<file path="src/rtl/arm_mainfsm_pkg.sv">
// arm_mainfsm_pkg: state codes, opcode and select encodings, control word for the main FSM
package arm_mainfsm_pkg;

   typedef enum logic [3:0] {
      FETCH    = 4'd0,
      DECODE   = 4'd1,
      MEMADR   = 4'd2,
      MEMRD    = 4'd3,
      MEMWB    = 4'd4,
      MEMWR    = 4'd5,
      EXECUTER = 4'd6,
      EXECUTEI = 4'd7,
      ALUWB    = 4'd8,
      BRANCH   = 4'd9,
      UNKNOWN  = 4'd10
   } state_e;

   localparam logic [1:0] OP_DP  = 2'b00;
   localparam logic [1:0] OP_MEM = 2'b01;
   localparam logic [1:0] OP_BR  = 2'b10;

   localparam logic [1:0] SRCA_REG = 2'b00;
   localparam logic [1:0] SRCA_PC  = 2'b01;

   localparam logic [1:0] SRCB_REG  = 2'b00;
   localparam logic [1:0] SRCB_IMM  = 2'b01;
   localparam logic [1:0] SRCB_FOUR = 2'b10;

   localparam logic [1:0] RES_ALUOUT = 2'b00;
   localparam logic [1:0] RES_DATA   = 2'b01;
   localparam logic [1:0] RES_ALU    = 2'b10;

   typedef struct packed {
      logic       ir_write;
      logic       adr_src;
      logic [1:0] alu_src_a;
      logic [1:0] alu_src_b;
      logic [1:0] result_src;
      logic       alu_op;
      logic       next_pc;
      logic       reg_w;
      logic       mem_w;
      logic       branch;
   } ctl_t;

endpackage

</file>
<file path="src/rtl/arm_mainfsm_outdec.sv">
// arm_mainfsm_outdec: Moore output decode, state (and MemReady when ARM_MAINFSM_MEMWAIT_EN) to control word
module arm_mainfsm_outdec
   import arm_mainfsm_pkg::*;
(
   input  logic [3:0] state_i,
`ifdef ARM_MAINFSM_MEMWAIT_EN
   input  logic       mem_ready_i,
`endif
   output ctl_t       ctl_o
);

   logic rdy;
`ifdef ARM_MAINFSM_MEMWAIT_EN
   assign rdy = mem_ready_i;
`else
   assign rdy = 1'b1;
`endif

   // per-state control word; illegal codes fall through to all-zero like UNKNOWN
   always_comb begin
      ctl_o = '0;
      case (state_i)
         FETCH: begin
            ctl_o.ir_write   = rdy;
            ctl_o.next_pc    = rdy;
            ctl_o.alu_src_a  = SRCA_PC;
            ctl_o.alu_src_b  = SRCB_FOUR;
            ctl_o.result_src = RES_ALU;
         end
         DECODE: begin
            ctl_o.alu_src_a  = SRCA_PC;
            ctl_o.alu_src_b  = SRCB_FOUR;
            ctl_o.result_src = RES_ALU;
         end
         MEMADR:   ctl_o.alu_src_b = SRCB_IMM;
         MEMRD:    ctl_o.adr_src = 1'b1;
         MEMWB: begin
            ctl_o.result_src = RES_DATA;
            ctl_o.reg_w      = 1'b1;
         end
         MEMWR: begin
            ctl_o.adr_src = 1'b1;
            ctl_o.mem_w   = 1'b1;
         end
         EXECUTER: ctl_o.alu_op = 1'b1;
         EXECUTEI: begin
            ctl_o.alu_src_b = SRCB_IMM;
            ctl_o.alu_op    = 1'b1;
         end
         ALUWB:    ctl_o.reg_w = 1'b1;
         BRANCH: begin
            ctl_o.alu_src_b  = SRCB_IMM;
            ctl_o.result_src = RES_ALU;
            ctl_o.branch     = 1'b1;
         end
         default:  ctl_o = '0;
      endcase
   end

endmodule

</file>
<file path="src/rtl/arm_mainfsm.sv">
// arm_mainfsm: multicycle ARM main control FSM; ARM_MAINFSM_MEMWAIT_EN adds MemReady wait states
module arm_mainfsm
   import arm_mainfsm_pkg::*;
(
   input  logic       clk,
   input  logic       reset,
   input  logic [1:0] Op,
   input  logic [5:0] Funct,
`ifdef ARM_MAINFSM_MEMWAIT_EN
   input  logic       MemReady,
`endif
   output logic       IRWrite,
   output logic       AdrSrc,
   output logic [1:0] ALUSrcA,
   output logic [1:0] ALUSrcB,
   output logic [1:0] ResultSrc,
   output logic       ALUOp,
   output logic       NextPC,
   output logic       RegW,
   output logic       MemW,
   output logic       Branch,
   output logic [3:0] State
);

   state_e state_q, state_d;
   ctl_t   ctl;
   logic   rdy;
   logic   unused_funct;

`ifdef ARM_MAINFSM_MEMWAIT_EN
   assign rdy = MemReady;
`else
   assign rdy = 1'b1;
`endif

   assign unused_funct = ^Funct[4:1];

   // next state; only DECODE and MEMADR look at the instruction fields
   always_comb begin
      state_d = FETCH;
      case (state_q)
         FETCH:    state_d = rdy ? DECODE : FETCH;
         DECODE:   state_d = (Op == OP_MEM) ? MEMADR :
                             (Op == OP_DP)  ? (Funct[5] ? EXECUTEI : EXECUTER) :
                             (Op == OP_BR)  ? BRANCH : UNKNOWN;
         MEMADR:   state_d = Funct[0] ? MEMRD : MEMWR;
         MEMRD:    state_d = rdy ? MEMWB : MEMRD;
         MEMWR:    state_d = rdy ? FETCH : MEMWR;
         EXECUTER: state_d = ALUWB;
         EXECUTEI: state_d = ALUWB;
         default:  state_d = FETCH;
      endcase
   end

   // state register; reset drops straight back to FETCH, abandoning any instruction
   always_ff @(posedge clk or negedge reset) begin
      if (!reset) state_q <= FETCH;
      else        state_q <= state_d;
   end

   arm_mainfsm_outdec u_outdec (
      .state_i     (state_q),
`ifdef ARM_MAINFSM_MEMWAIT_EN
      .mem_ready_i (MemReady),
`endif
      .ctl_o       (ctl)
   );

   assign IRWrite   = ctl.ir_write;
   assign AdrSrc    = ctl.adr_src;
   assign ALUSrcA   = ctl.alu_src_a;
   assign ALUSrcB   = ctl.alu_src_b;
   assign ResultSrc = ctl.result_src;
   assign ALUOp     = ctl.alu_op;
   assign NextPC    = ctl.next_pc;
   assign RegW      = ctl.reg_w;
   assign MemW      = ctl.mem_w;
   assign Branch    = ctl.branch;
   assign State     = state_q;

endmodule

</file>
<file path="config.mk">
export PLATFORM = ihp-sg13g2
export DESIGN_NAME = arm_mainfsm
export DESIGN_NICKNAME = d
export VERILOG_FILES = /design/src/rtl/arm_mainfsm_pkg.sv /design/src/rtl/arm_mainfsm_outdec.sv /design/src/rtl/arm_mainfsm.sv
export SDC_FILE = /design/constraint.sdc
export NUM_CORES = 1
export LEC_CHECK = 0
export BUFFER_PORTS_ARGS = -buffer_cell sg13g2_buf_1
export CAP_MARGIN = 20
export CORE_AREA = 18 18 81 84
export CTS_CLUSTER_SIZE = 4
export DETAILED_ROUTE_END_ITERATION = 16
export DIE_AREA = 0 0 99 102
export GPL_ROUTABILITY_DRIVEN = 0
export GPL_TIMING_DRIVEN = 0
export HOLD_SLACK_MARGIN = 0.06
export SLEW_MARGIN = 5
export SYNTH_ARGS = -nofsm -noshare
export SYNTH_HDL_FRONTEND = slang
export SYNTH_SLANG_ARGS = --single-unit
</file>
<file path="constraint.sdc">
create_clock -name clk -period 0.8 [get_ports clk]
set_input_delay 0.04 -clock clk [delete_from_list [all_inputs] [get_ports clk]]
set_output_delay 0.04 -clock clk [all_outputs]
set_load 0.005 [all_outputs]
</file>
# --- After elaboration in Yosys (flattened, before gate mapping) ---
# Index checks and enable logic that the tools add are counted.
totals:
  inputBits: 10
  elab_cells: 35
  output_inout_bits: 17
  reg_bits: 4
op_classes:
  n_mux: 15
  reduce_logical: 8
  eq_ne: 11
ops:
  columns: ["operator", "count"]
  rows:
  - ["$pmux 4 s5", 1]
  - ["$eq 4x3->1 const B", 4]
  - ["$eq 4x2->1 const B", 2]
  - ["$eq 4x4->1 const B", 2]
  - ["$mux 1", 8]
  - ["$mux 4", 2]
  - ["$pmux 2 s2", 2]
  - ["$reduce_or 2->1", 4]
  - ["$reduce_or 3->1", 2]
  - ["$eq 4x1->1 const B", 1]
  - ["$logic_not 4->1", 1]
  - ["$mux 3", 1]
  - ["$eq 2x1->1 const B", 1]
  - ["$eq 2x2->1 const B", 1]
  - ["$logic_not 2->1", 1]
  - ["$mux 2", 1]

# --- Logic depth before layout (Yosys ltp) ---
# Gate-level depths: netlist of run 1.
logic_depth:
  ltp_word: 5
  ltp_mapped: 4
  ltp_nobuf: 3

# --- Hierarchy ---
# Synthesis of run 1 repeated with hierarchy kept, for this count alone.
hier_totals:
  cells_unflattened: 43
  hier_area_um2: 560.6
by_module_without_submodules:
  columns: ["module", "n_inst", "seq_area_each_um2", "cells_per_inst", "area_each_um2"]
  rows:
  - ["arm_mainfsm", 1, 196.0, 20, 341.0]
  - ["arm_mainfsm_outdec", 1, 0.0, 23, 219.5]

# --- Least setup slack after synthesis of run 1 ---
# Ideal clock, no wire load.
synth_timing:
  kind: "reg-to-output"
  start: "register state_q[2] (netlist: State[2])"
  end: "output port NextPC"
  setup_slack_ps: 122
  stages_incl_launch_ff: 5
  path_buffers: 2
  arrival_ps: 638
  required_time_ps: 760
  path_cell_list: "dfrbpq_1 > buf_8 > or2_2 > nor3_1 > buf_1"
synth_between:
  elab_chain_len: 2
synth_lines:
  columns: ["item", "line_no", "source"]
  rows:
  - ["from (decl)", "arm_mainfsm.sv:25", "state_e state_q, state_d;"]
  - ["from (signal assigned)", "arm_mainfsm.sv:58", "else state_q <= state_d;"]
  - ["$logic_not 4->1", null, null]
  - ["$mux 1", null, null]
  - ["to (decl)", "arm_mainfsm.sv:18", "output logic NextPC,"]
# Every way passes these cells.

# --- Worst setup path in the final report of run 1 ---
layout_timing:
  start: "register state_q[1] (netlist: State[1])"
  end: "output port ALUSrcB[0]"
layout_between:
  elab_chain_len: 3
  word_cells_on_any_way: 8
  cone_classes: "eq/ne: 4; mux: 1; reduce/logical: 3"
layout_lines:
  columns: ["item", "line_no", "source"]
  rows:
  - ["$eq 4x2->1, or another cell as far along", "arm_mainfsm_outdec.sv:22", "case (state_i)"]
  - ["$reduce_or 3->1 (no source line) / $reduce_or 2->1 (equally long branches)", null, null]
  - ["$pmux 2 s2 (*)", "arm_mainfsm_outdec.sv:22", null]
  - ["to (decl)", "arm_mainfsm.sv:15", "output logic [1:0] ALUSrcB,"]
# Mark *: on every way between the ends. The rest lies on a longest branch, timed or not.

==> results.py, run 1 <==
metrics = {
    "worst_setup_path": {
        "worstPathArrival_ns": 0.77,
        "crit_path_frequent_cell": "buf_2",
        "r2r-start": "State[1]",
        "cp-end-kind": "primary output",
        "max_stage_delay_ns": 0.19,
        "crit_chain": "buf_2, nor2b_2, nand3b_1, o21ai_1, buf_2",
        "r2r_slack_ns": 0.08,
        "critPathMaxFanout": 3,
        "worstPathRequired_ns": 0.76,
        "worstSetupPathType": "flop to primary output",
        "critPathSlowestCell": "dfrbpq_2",
        "critPathLaunch": "State[1]",
        "start_kind": "flop",
    },
    "cts": {
        "cts.sinks": 4,
        "htreeDepth": 1,
        "clk_pin_slew_ns": 0.03,
        "cts_buffers": 3,
        "cts_buffer_depth": 2,
        "cts-root-buf": "buf_2",
        "clk_latency_ns": 0.13,
        "cts_hold_buf": 0,
        "cts_tree": "built",
    },
    "power_and_ir_drop": {
        "irDropWorstVdd_mv": 8.829,
        "p_leak_nw": 197.2,
        "p_per_area_nw_per_um2": 1684,
    },
    "yosys": {
        "synth-seq-cells": 4,
        "syn_inst": 44,
        "syn_nets": 54,
        "synthesis.area_sq_um": 577.0,
        "synth_cell_type_count": 20,
        "syn_area_per_cell_sq_um": 13.11,
        "yosys_warnings": 1,
        "yosysSeqAreaShare": 0.3397,
    },
    "floorplan": {
        "die_w_microns": 99,
        "die-area_sq_um": 10100,
        "rows": 17,
        "start_util": 0.1439,
        "die_height_microns": 102,
        "core_area_sq_um": 4010,
        "tap_cells": 0,
        "num_io_pins": 27,
    },
    "layout": {
        "utilization": 0.2267,
        "design_area_sq_um": 909.0,
        "fin_cells": 79,
        "final_common_cell": "buf_1",
        "final_cell_mix": "23 x buf_1, 14 x buf_2, 5 x nand2b_1, 5 x nor2_1, 4 x dfrbpq_2",
        "antennaDiodeCount": 0,
        "syn_to_final_growth_pct": 57.55,
        "layout-drive-gt1-share": 0.3291,
        "nNetsFinal": 91,
        "largest_register_ffs": 4,
    },
    "global_routing": {
        "grt_overflow": 0,
        "grtUsageTotal": 0.02534,
        "antenna_found_initial": 0,
        "grt_pass1_wl_mm": 2.721,
        "grt_pass1_vias": 393,
        "grt_max_degree": 9,
    },
    "status": {
        "violations": "setup timing",
        "status": "complete, but fails checks",
    },
    "routing": {
        "dr.pass1.iters": 4,
        "viasPerCell": 4.557,
        "wirelength_mm": 1.709,
        "wire_per_inst_microns": 21.63,
        "drt_iter0_drc": 32,
        "num_vias": 360,
        "drtAntennaViolNets": 0,
        "drc_errors": 0,
    },
    "timing": {
        "period_minus_slack_ns": 0.8145,
        "timing.final.crit_share": 1.018,
        "worst_slack_ns": -0.01452,
        "worst_clock_skew_ns": 0.001100,
        "fmax_mhz": 1228,
        "tightest_slew_ns": 0.1217,
        "slew_headroom": 0.9515,
        "tns_ns": -0.01452,
        "setup-violations-final": 1,
        "slew_viol_final": 0,
        "hold_viol": 0,
        "grt_setup_unrepaired": "yes",
        "drv_fanout": 0,
    },
    "place": {
        "dp_hpwl_mm": 1.281,
        "dpl_cell_area_sq_um": 743.9,
        "dp_cells": 67,
        "io_buffers": 21,
        "dpl_worst_slack_ns": -0.07685,
    },
    "min_path": {
        "hp-start": "Funct[0]",
        "hold_class": "input pin to flop",
    },
    "flow_run": {
        "maxCapViolCount": 0,
    },
}
-- where the power goes --
part,switching [mW],internal (mW)
Clock,0.0466,0.0730
Sequential,0.0612,0.405
Combinational,0.418,0.527
-- repair_timing --
action                                 in CTS  in global routing
endpoints found under the hold margin       0                  0
pin swaps                                   4                  4
setup endpoints to repair                  13                 11
setup buffers                               9                  4
resized for setup                          20                  6
-- layer usage --
layer / global-route usage / wire length, microns / part of all wire / vias up
Metal1: - / - / - / 211
Metal2: 0.06112 / 921 / 0.54 / 147
Metal3: 0.04199 / 778 / 0.46 / 2
Metal4: 0 / 10 / 0.0059 / 0
Metal5: 0 / 0 / 0 / -
-- worst max-delay path: cells and delay by family (launching register included) --
| kind | cells | cell delay [ns] |
|---|---|---|
| AND/OR/NAND/NOR | 2 | 0.21 |
| flip-flops | 1 | 0.19 |
| buffers and inverters | 2 | 0.17 |
| AO/OA/AOI/OAI | 1 | 0.07 |
-- cells in the mapped netlist --
library cell | number | area [sq um]
xnor2_1 | 2 | 29.03
nor2_1 | 5 | 36.29
nor2b_2 | 1 | 12.70
xor2_1 | 1 | 14.52
tielo | 1 | 7.258
or2_2 | 1 | 10.89
a22oi_1 | 2 | 21.70
o21ai_1 | 3 | 27.22
nor2b_1 | 2 | 18.14
nand2b_1 | 5 | 45.36
a21oi_1 | 2 | 18.14
nor3_1 | 4 | 36.29
inv_1 | 3 | 16.33
buf_8 | 1 | 23.59
dfrbpq_1 | 4 | 196.0
and2_1 | 1 | 9.072
nor2_2 | 1 | 10.89
nand3b_1 | 1 | 12.70
buf_2 | 1 | 9.072
buf_1 | 3 | 21.77
-- worst paths after layout --
kind                       depth (start not counted)         end
max                                                5  ALUSrcB[0]
min                                                3    State[2]
max reg2reg                                        6    State[1]
min reg2reg                                        1    State[3]
max in group asynchronous                          1    State[3]
min in group asynchronous                          1    State[0]
-- final cells by class --
type / count / area, sq um
inverters: 3 / 16.33
repair buffers: 34 / 299.4
clock buffers: 3 / 27.22
multi-input cells: 31 / 317.5
flip-flops and latches: 4 / 203.2
tie cells: 1 / 7.258
plain buffers: 3 / 38.10
fillers: 295 / 3101
-- cells by family after synthesis --
family                 Yosys count  share of synthesized area
AND/OR/NAND/NOR                 21                     0.3334
buffers and inverters            8                     0.1227
AO/OA/AOI/OAI                    7                     0.1162
flip-flops                       4                     0.3397
XOR/XNOR                         3                    0.07548
other                            1                    0.01258
-- through the flow --
stage	hold slack, ns	power, mW
final	0.1205	1.531
after floorplan	0.1370	0.8846
after detailed placement	0.2582	1.186
after global placement	0.2559	1.155
after global routing	0.1332	1.683
after CTS	0.1154	1.638
Note: power is estimated with default switching activity, not from simulation.
==> run 2: changes to the inputs <==
--- a/config.mk
+++ b/config.mk
@@ -15,4 +15,5 @@
 export GPL_TIMING_DRIVEN = 0
 export HOLD_SLACK_MARGIN = 0.06
+export SETUP_SLACK_MARGIN = 0.3
 export SLEW_MARGIN = 5
 export SYNTH_ARGS = -nofsm -noshare
==> constraint.sdc (replaced) <==
create_clock -name clk -period 0.8 [get_ports clk]
set_input_delay 0.04 -clock clk [delete_from_list [all_inputs] [get_ports clk]]
set_output_delay 0.04 -clock clk [all_outputs]
set_load 0.01 [all_outputs]
==> results.py, run 2 (same netlist as run 1, synthesis figures left out) <==
metrics = {
    "place": {
        "io_buffers": 21,
        "dp_hpwl_mm": 1.320,
        "dp_cells": 67,
        "dpl_cell_area_sq_um": 803.8,
        "dpl_worst_slack_ns": -0.1445,
    },
    "routing": {
        "drc_errors": 0,
        "drt_iter0_drc": 16,
        "wirelength_mm": 1.938,
        "wire_per_inst_microns": 22.53,
        "wl_metal2_mm": 1.147,
        "wl_metal3_microns": 791,
        "num_vias": 401,
        "wl_metal4_microns": 0,
        "viasPerCell": 4.663,
        "dr.pass1.iters": 2,
        "drtAntennaViolNets": 0,
    },
    "worst_setup_path": {
        "critPathLaunch": "State[0]",
        "start_kind": "flop",
        "r2r-end": "State[0]",
        "crit_end": "MemW",
        "worstPathArrival_ns": 0.84,
        "worstPathRequired_ns": 0.76,
        "r2r-start": "State[2]",
        "cp-end-kind": "primary output",
        "critPathMaxFanout": 3,
        "reg2reg_depth": 5,
        "r2r_slack_ns": 0.03,
        "worstSetupPathType": "flop to primary output",
    },
    "floorplan": {
        "tap_cells": 0,
        "rows": 17,
        "num_io_pins": 27,
        "core_area_sq_um": 4010,
        "start_util": 0.1439,
        "die_w_microns": 99,
        "die-area_sq_um": 10100,
        "die_height_microns": 102,
    },
    "layout": {
        "fillers": 282,
        "final_common_cell": "buf_2",
        "design_area_sq_um": 1152,
        "fin_cells": 86,
        "nNetsFinal": 98,
        "final_cell_mix": "20 x buf_2, 16 x buf_1, 9 x buf_8",
        "syn_to_final_growth_pct": 99.68,
        "largest_register_ffs": 4,
        "layout-drive-gt1-share": 0.5581,
        "antennaDiodeCount": 0,
        "utilization": 0.2873,
    },
    "cts": {
        "cts_buffer_depth": 2,
        "htreeDepth": 1,
        "cts_hold_buf": 0,
        "clk_pin_slew_ns": 0.03,
        "cts.sinks": 4,
        "cts_buffers": 3,
        "cts_tree": "built",
        "clk_latency_ns": 0.14,
        "cts-root-buf": "buf_2",
    },
    "global_routing": {
        "grtUsageTotal": 0.02701,
        "grt_pass1_vias": 420,
        "grt_pass1_wl_mm": 2.822,
        "antenna_found_initial": 0,
        "grt_max_degree": 9,
        "grt_overflow": 0,
    },
    "flow_run": {
        "maxCapViolCount": 0,
    },
    "timing": {
        "drv_fanout": 0,
        "tns_ns": -0.3232,
        "grt_setup_unrepaired": "yes",
        "worst_clock_skew_ns": 0.003123,
        "period_minus_slack_ns": 0.8797,
        "hold_viol": 0,
        "fmax_mhz": 1137,
        "tightest_slew_ns": 0.1128,
        "worst_slack_ns": -0.07975,
        "slew_headroom": 0.9550,
        "slew_viol_final": 0,
        "timing.final.crit_share": 1.100,
        "setup-violations-final": 9,
    },
    "power_and_ir_drop": {
        "p_leak_nw": 188.6,
        "irDropWorstVdd_mv": 4.319,
        "p_per_area_nw_per_um2": 1810,
    },
    "min_path": {
        "hold_class": "input pin to flop",
    },
    "status": {
        "violations": "setup timing",
        "status": "complete, but fails checks",
    },
}
-- run 2: layer usage --
| metal | vias up | track usage | share of wire |
|---|---|---|---|
| Metal5 | - | 0 | 0 |
| Metal4 | 0 | 0 | 0 |
| Metal3 | 0 | 0.03865 | 0.41 |
| Metal2 | 176 | 0.07287 | 0.59 |
| Metal1 | 225 | - | - |
-- run 2: worst min-delay path by stage --
stage / cells after the start / slack [ns] / from / to
finish: 3 / 0.11 / Funct[0] / State[2]
global route: 3 / 0.11 / Funct[0] / State[2]
CTS: 3 / 0.11 / Funct[0] / State[2]
detailed placement: 3 / 0.25 / Funct[0] / State[2]
global placement: 3 / 0.25 / Funct[0] / State[2]
floorplan: 0 / 0.14 / reset / State[0]
-- run 2: worst max-delay path: stages (launching register included) --
cell      delay (ns)
dfrbpq_2        0.19
buf_8           0.07
nor2b_2         0.11
buf_1           0.08
buf_1           0.06
nor2b_2         0.10
buf_2           0.09
-- run 2: final cells by class --
class	instances	area (sq um)	share of cell area
repair buffers	39	471.7	0.4095
multi-input cells	31	353.8	0.3071
flip-flops and latches	4	203.2	0.1764
plain buffers	5	70.76	0.06142
clock buffers	3	27.22	0.02362
inverters	3	18.14	0.01575
tie cells	1	7.258	0.006299
-- run 2: power breakdown --
part / total [mW] / internal (mW) / switching, mW
Combinational: 1.49 / 0.897 / 0.594
Clock: 0.123 / 0.0730 / 0.0493
Sequential: 0.471 / 0.405 / 0.0659
-- run 2: repair_timing --
action	in CTS	in global routing
endpoints found under the hold margin	0	0
setup buffers	12	4
endpoints found under the setup margin	18	20
pin swaps	6	3
resized for setup	26	11
-- run 2: stage by stage --
stage / power, mW / hold slack (ns)
after floorplan: 1.064 / 0.1371
after global placement: 1.345 / 0.2540
after detailed placement: 1.377 / 0.2537
after CTS: 1.872 / 0.1081
after global routing: 2.239 / 0.1095
final: 2.085 / 0.1127
==> run 3: changes to the inputs <==
==> constraint.sdc (replaced) <==
create_clock -name clk -period 0.8 [get_ports clk]
set_input_delay 0.04 -clock clk [delete_from_list [all_inputs] [get_ports clk]]
set_output_delay 0.04 -clock clk [all_outputs]
set_load 0.005 [all_outputs]
==> results.py, run 3 (same netlist as run 1, synthesis figures left out) <==
metrics = {
    "status": {
        "status": "complete, but fails checks",
        "violations": "setup timing",
    },
    "cts": {
        "cts_buffer_depth": 2,
        "clk_latency_ns": 0.14,
        "cts_tree": "built",
        "cts_hold_buf": 0,
        "cts_buffers": 3,
        "clk_pin_slew_ns": 0.04,
        "cts-root-buf": "buf_2",
        "cts.sinks": 4,
        "htreeDepth": 1,
    },
    "layout": {
        "largest_register_ffs": 4,
        "final_common_cell": "buf_1",
        "layout-drive-gt1-share": 0.4444,
        "syn_to_final_growth_pct": 93.40,
        "antennaDiodeCount": 0,
        "nNetsFinal": 101,
        "final_cell_mix": "24 x buf_1, 19 x buf_2, 7 x buf_8, 4 x dfrbpq_2, 4 x nand2b_1",
    },
    "timing": {
        "worst_slack_ns": -0.04393,
        "slew_headroom": 0.9509,
        "period_minus_slack_ns": 0.8439,
        "hold_slack_ns": 0.1280,
        "timing.final.crit_share": 1.055,
        "worst_clock_skew_ns": 0.004807,
        "drv_fanout": 0,
        "setup-violations-final": 8,
        "fmax_mhz": 1185,
        "tightest_slew_ns": 0.1232,
        "slew_viol_final": 0,
        "grt_setup_unrepaired": "yes",
        "hold_viol": 0,
    },
    "floorplan": {
        "tap_cells": 0,
        "die-area_sq_um": 10100,
        "start_util": 0.1439,
        "die_height_microns": 102,
        "rows": 17,
        "core_area_sq_um": 4010,
        "die_w_microns": 99,
        "num_io_pins": 27,
    },
    "worst_setup_path": {
        "max_stage_delay_ns": 0.19,
        "start_kind": "flop",
        "reg2reg_depth": 5,
        "cp-end-kind": "primary output",
        "critPathTopFamily": "buffers and inverters",
        "critPathMaxFanout": 7,
        "crit_buf_inv": 3,
        "worstPathArrival_ns": 0.80,
        "critPathSlowestCell": "dfrbpq_2",
        "crit_chain": "buf_8, buf_2, xor2_1, o21ai_1, buf_2",
        "cp.depth": 5,
        "worstSetupPathType": "flop to primary output",
        "worstPathRequired_ns": 0.76,
        "crit_path_frequent_cell": "buf_2",
    },
    "power_and_ir_drop": {
        "power_mw": 1.901,
        "p_per_area_nw_per_um2": 1704,
        "p_leak_nw": 186.9,
        "irDropWorstVdd_mv": 6.926,
    },
    "routing": {
        "drtAntennaViolNets": 0,
        "drc_errors": 0,
        "wire_per_inst_microns": 19.77,
        "wl_metal2_mm": 1.049,
        "drt_iter0_drc": 23,
        "num_vias": 411,
        "viasPerCell": 4.567,
        "wirelength_mm": 1.779,
        "wl_metal4_microns": 4,
        "wl_metal3_microns": 725,
        "top_layer": "Metal4",
        "dr.pass1.iters": 4,
    },
    "place": {
        "io_buffers": 21,
        "dp_hpwl_mm": 1.334,
    },
    "global_routing": {
        "antenna_found_initial": 0,
        "grt_pass1_wl_mm": 2.692,
        "grt_max_degree": 9,
        "grt_pass1_vias": 439,
        "grtUsageTotal": 0.02503,
        "grt_overflow": 0,
    },
    "flow_run": {
        "maxCapViolCount": 0,
    },
    "min_path": {
        "hold_class": "input pin to async pin",
    },
}
[run 3: final timing paths]
| path | startpoint | endpoint | slack [ns] |
|---|---|---|---|
| hold / removal | reset | State[2] | 0.13 |
| min in group clk | Funct[0] | State[2] | 0.13 |
| setup / recovery | State[0] | ALUSrcB[0] | -0.04 |
| setup reg to reg | State[2] | State[0] | 0.02 |
| hold reg to reg | State[3] | State[3] | 0.29 |
| max in group asynchronous | reset | State[1] | 0.64 |
[run 3: repair_timing]
| item | 4_1_cts | 5_1_grt |
|---|---|---|
| setup buffers | 12 | 7 |
| endpoints found under the setup margin | 18 | 19 |
| cloned | 0 | 0 |
| pin swaps | 7 | 3 |
| resized for setup | 25 | 10 |
| endpoints found under the hold margin | 0 | 0 |
[run 3: worst reg2reg max path, stage delays in order (launching register included)]
cell,delay (ns)
dfrbpq_2,0.19
buf_8,0.08
or2_2,0.15
buf_1,0.08
buf_2,0.09
a21oi_1,0.06
[run 3: power breakdown]
group / switching, mW / internal, mW
combinational: 0.490 / 0.810
clock: 0.0575 / 0.0873
sequential: 0.0521 / 0.404
total: 0.599 / 1.30
[run 3: layer usage]
| layer | up-vias | global-route usage |
|---|---|---|
| Metal1 | 233 | - |
| Metal2 | 176 | 0.06911 |
| Metal3 | 2 | 0.03456 |
| Metal4 | 0 | 0 |
| Metal5 | - | 0 |
[run 3: metrics by stage]
stage / utilization / setup WS, ns / instances / setup TNS, ns / cell area (sq um)
after floorplan: - / 0.1764 / 44 / 0 / 604.2
after global placement: 0.1887 / 0.04625 / 65 / 0 / 756.6
after detailed placement: 0.1923 / -0.1040 / 67 / -0.2877 / 771.1
after CTS: 0.2579 / -0.05279 / 83 / -0.2043 / 1034
after global routing: 0.2783 / -0.1156 / 90 / -0.7975 / 1116
final: 0.2783 / -0.04393 / 90 / -0.1544 / 1116
[run 3: layout make-up]
cell class	count	area (sq um)
sequential	4	203.2
timing repair buffer	42	453.6
buffer	5	68.95
fill	290	2894
multi-input combinational	31	332.0
tie	1	7.258
clock buffer	4	34.47
inverter	3	16.33
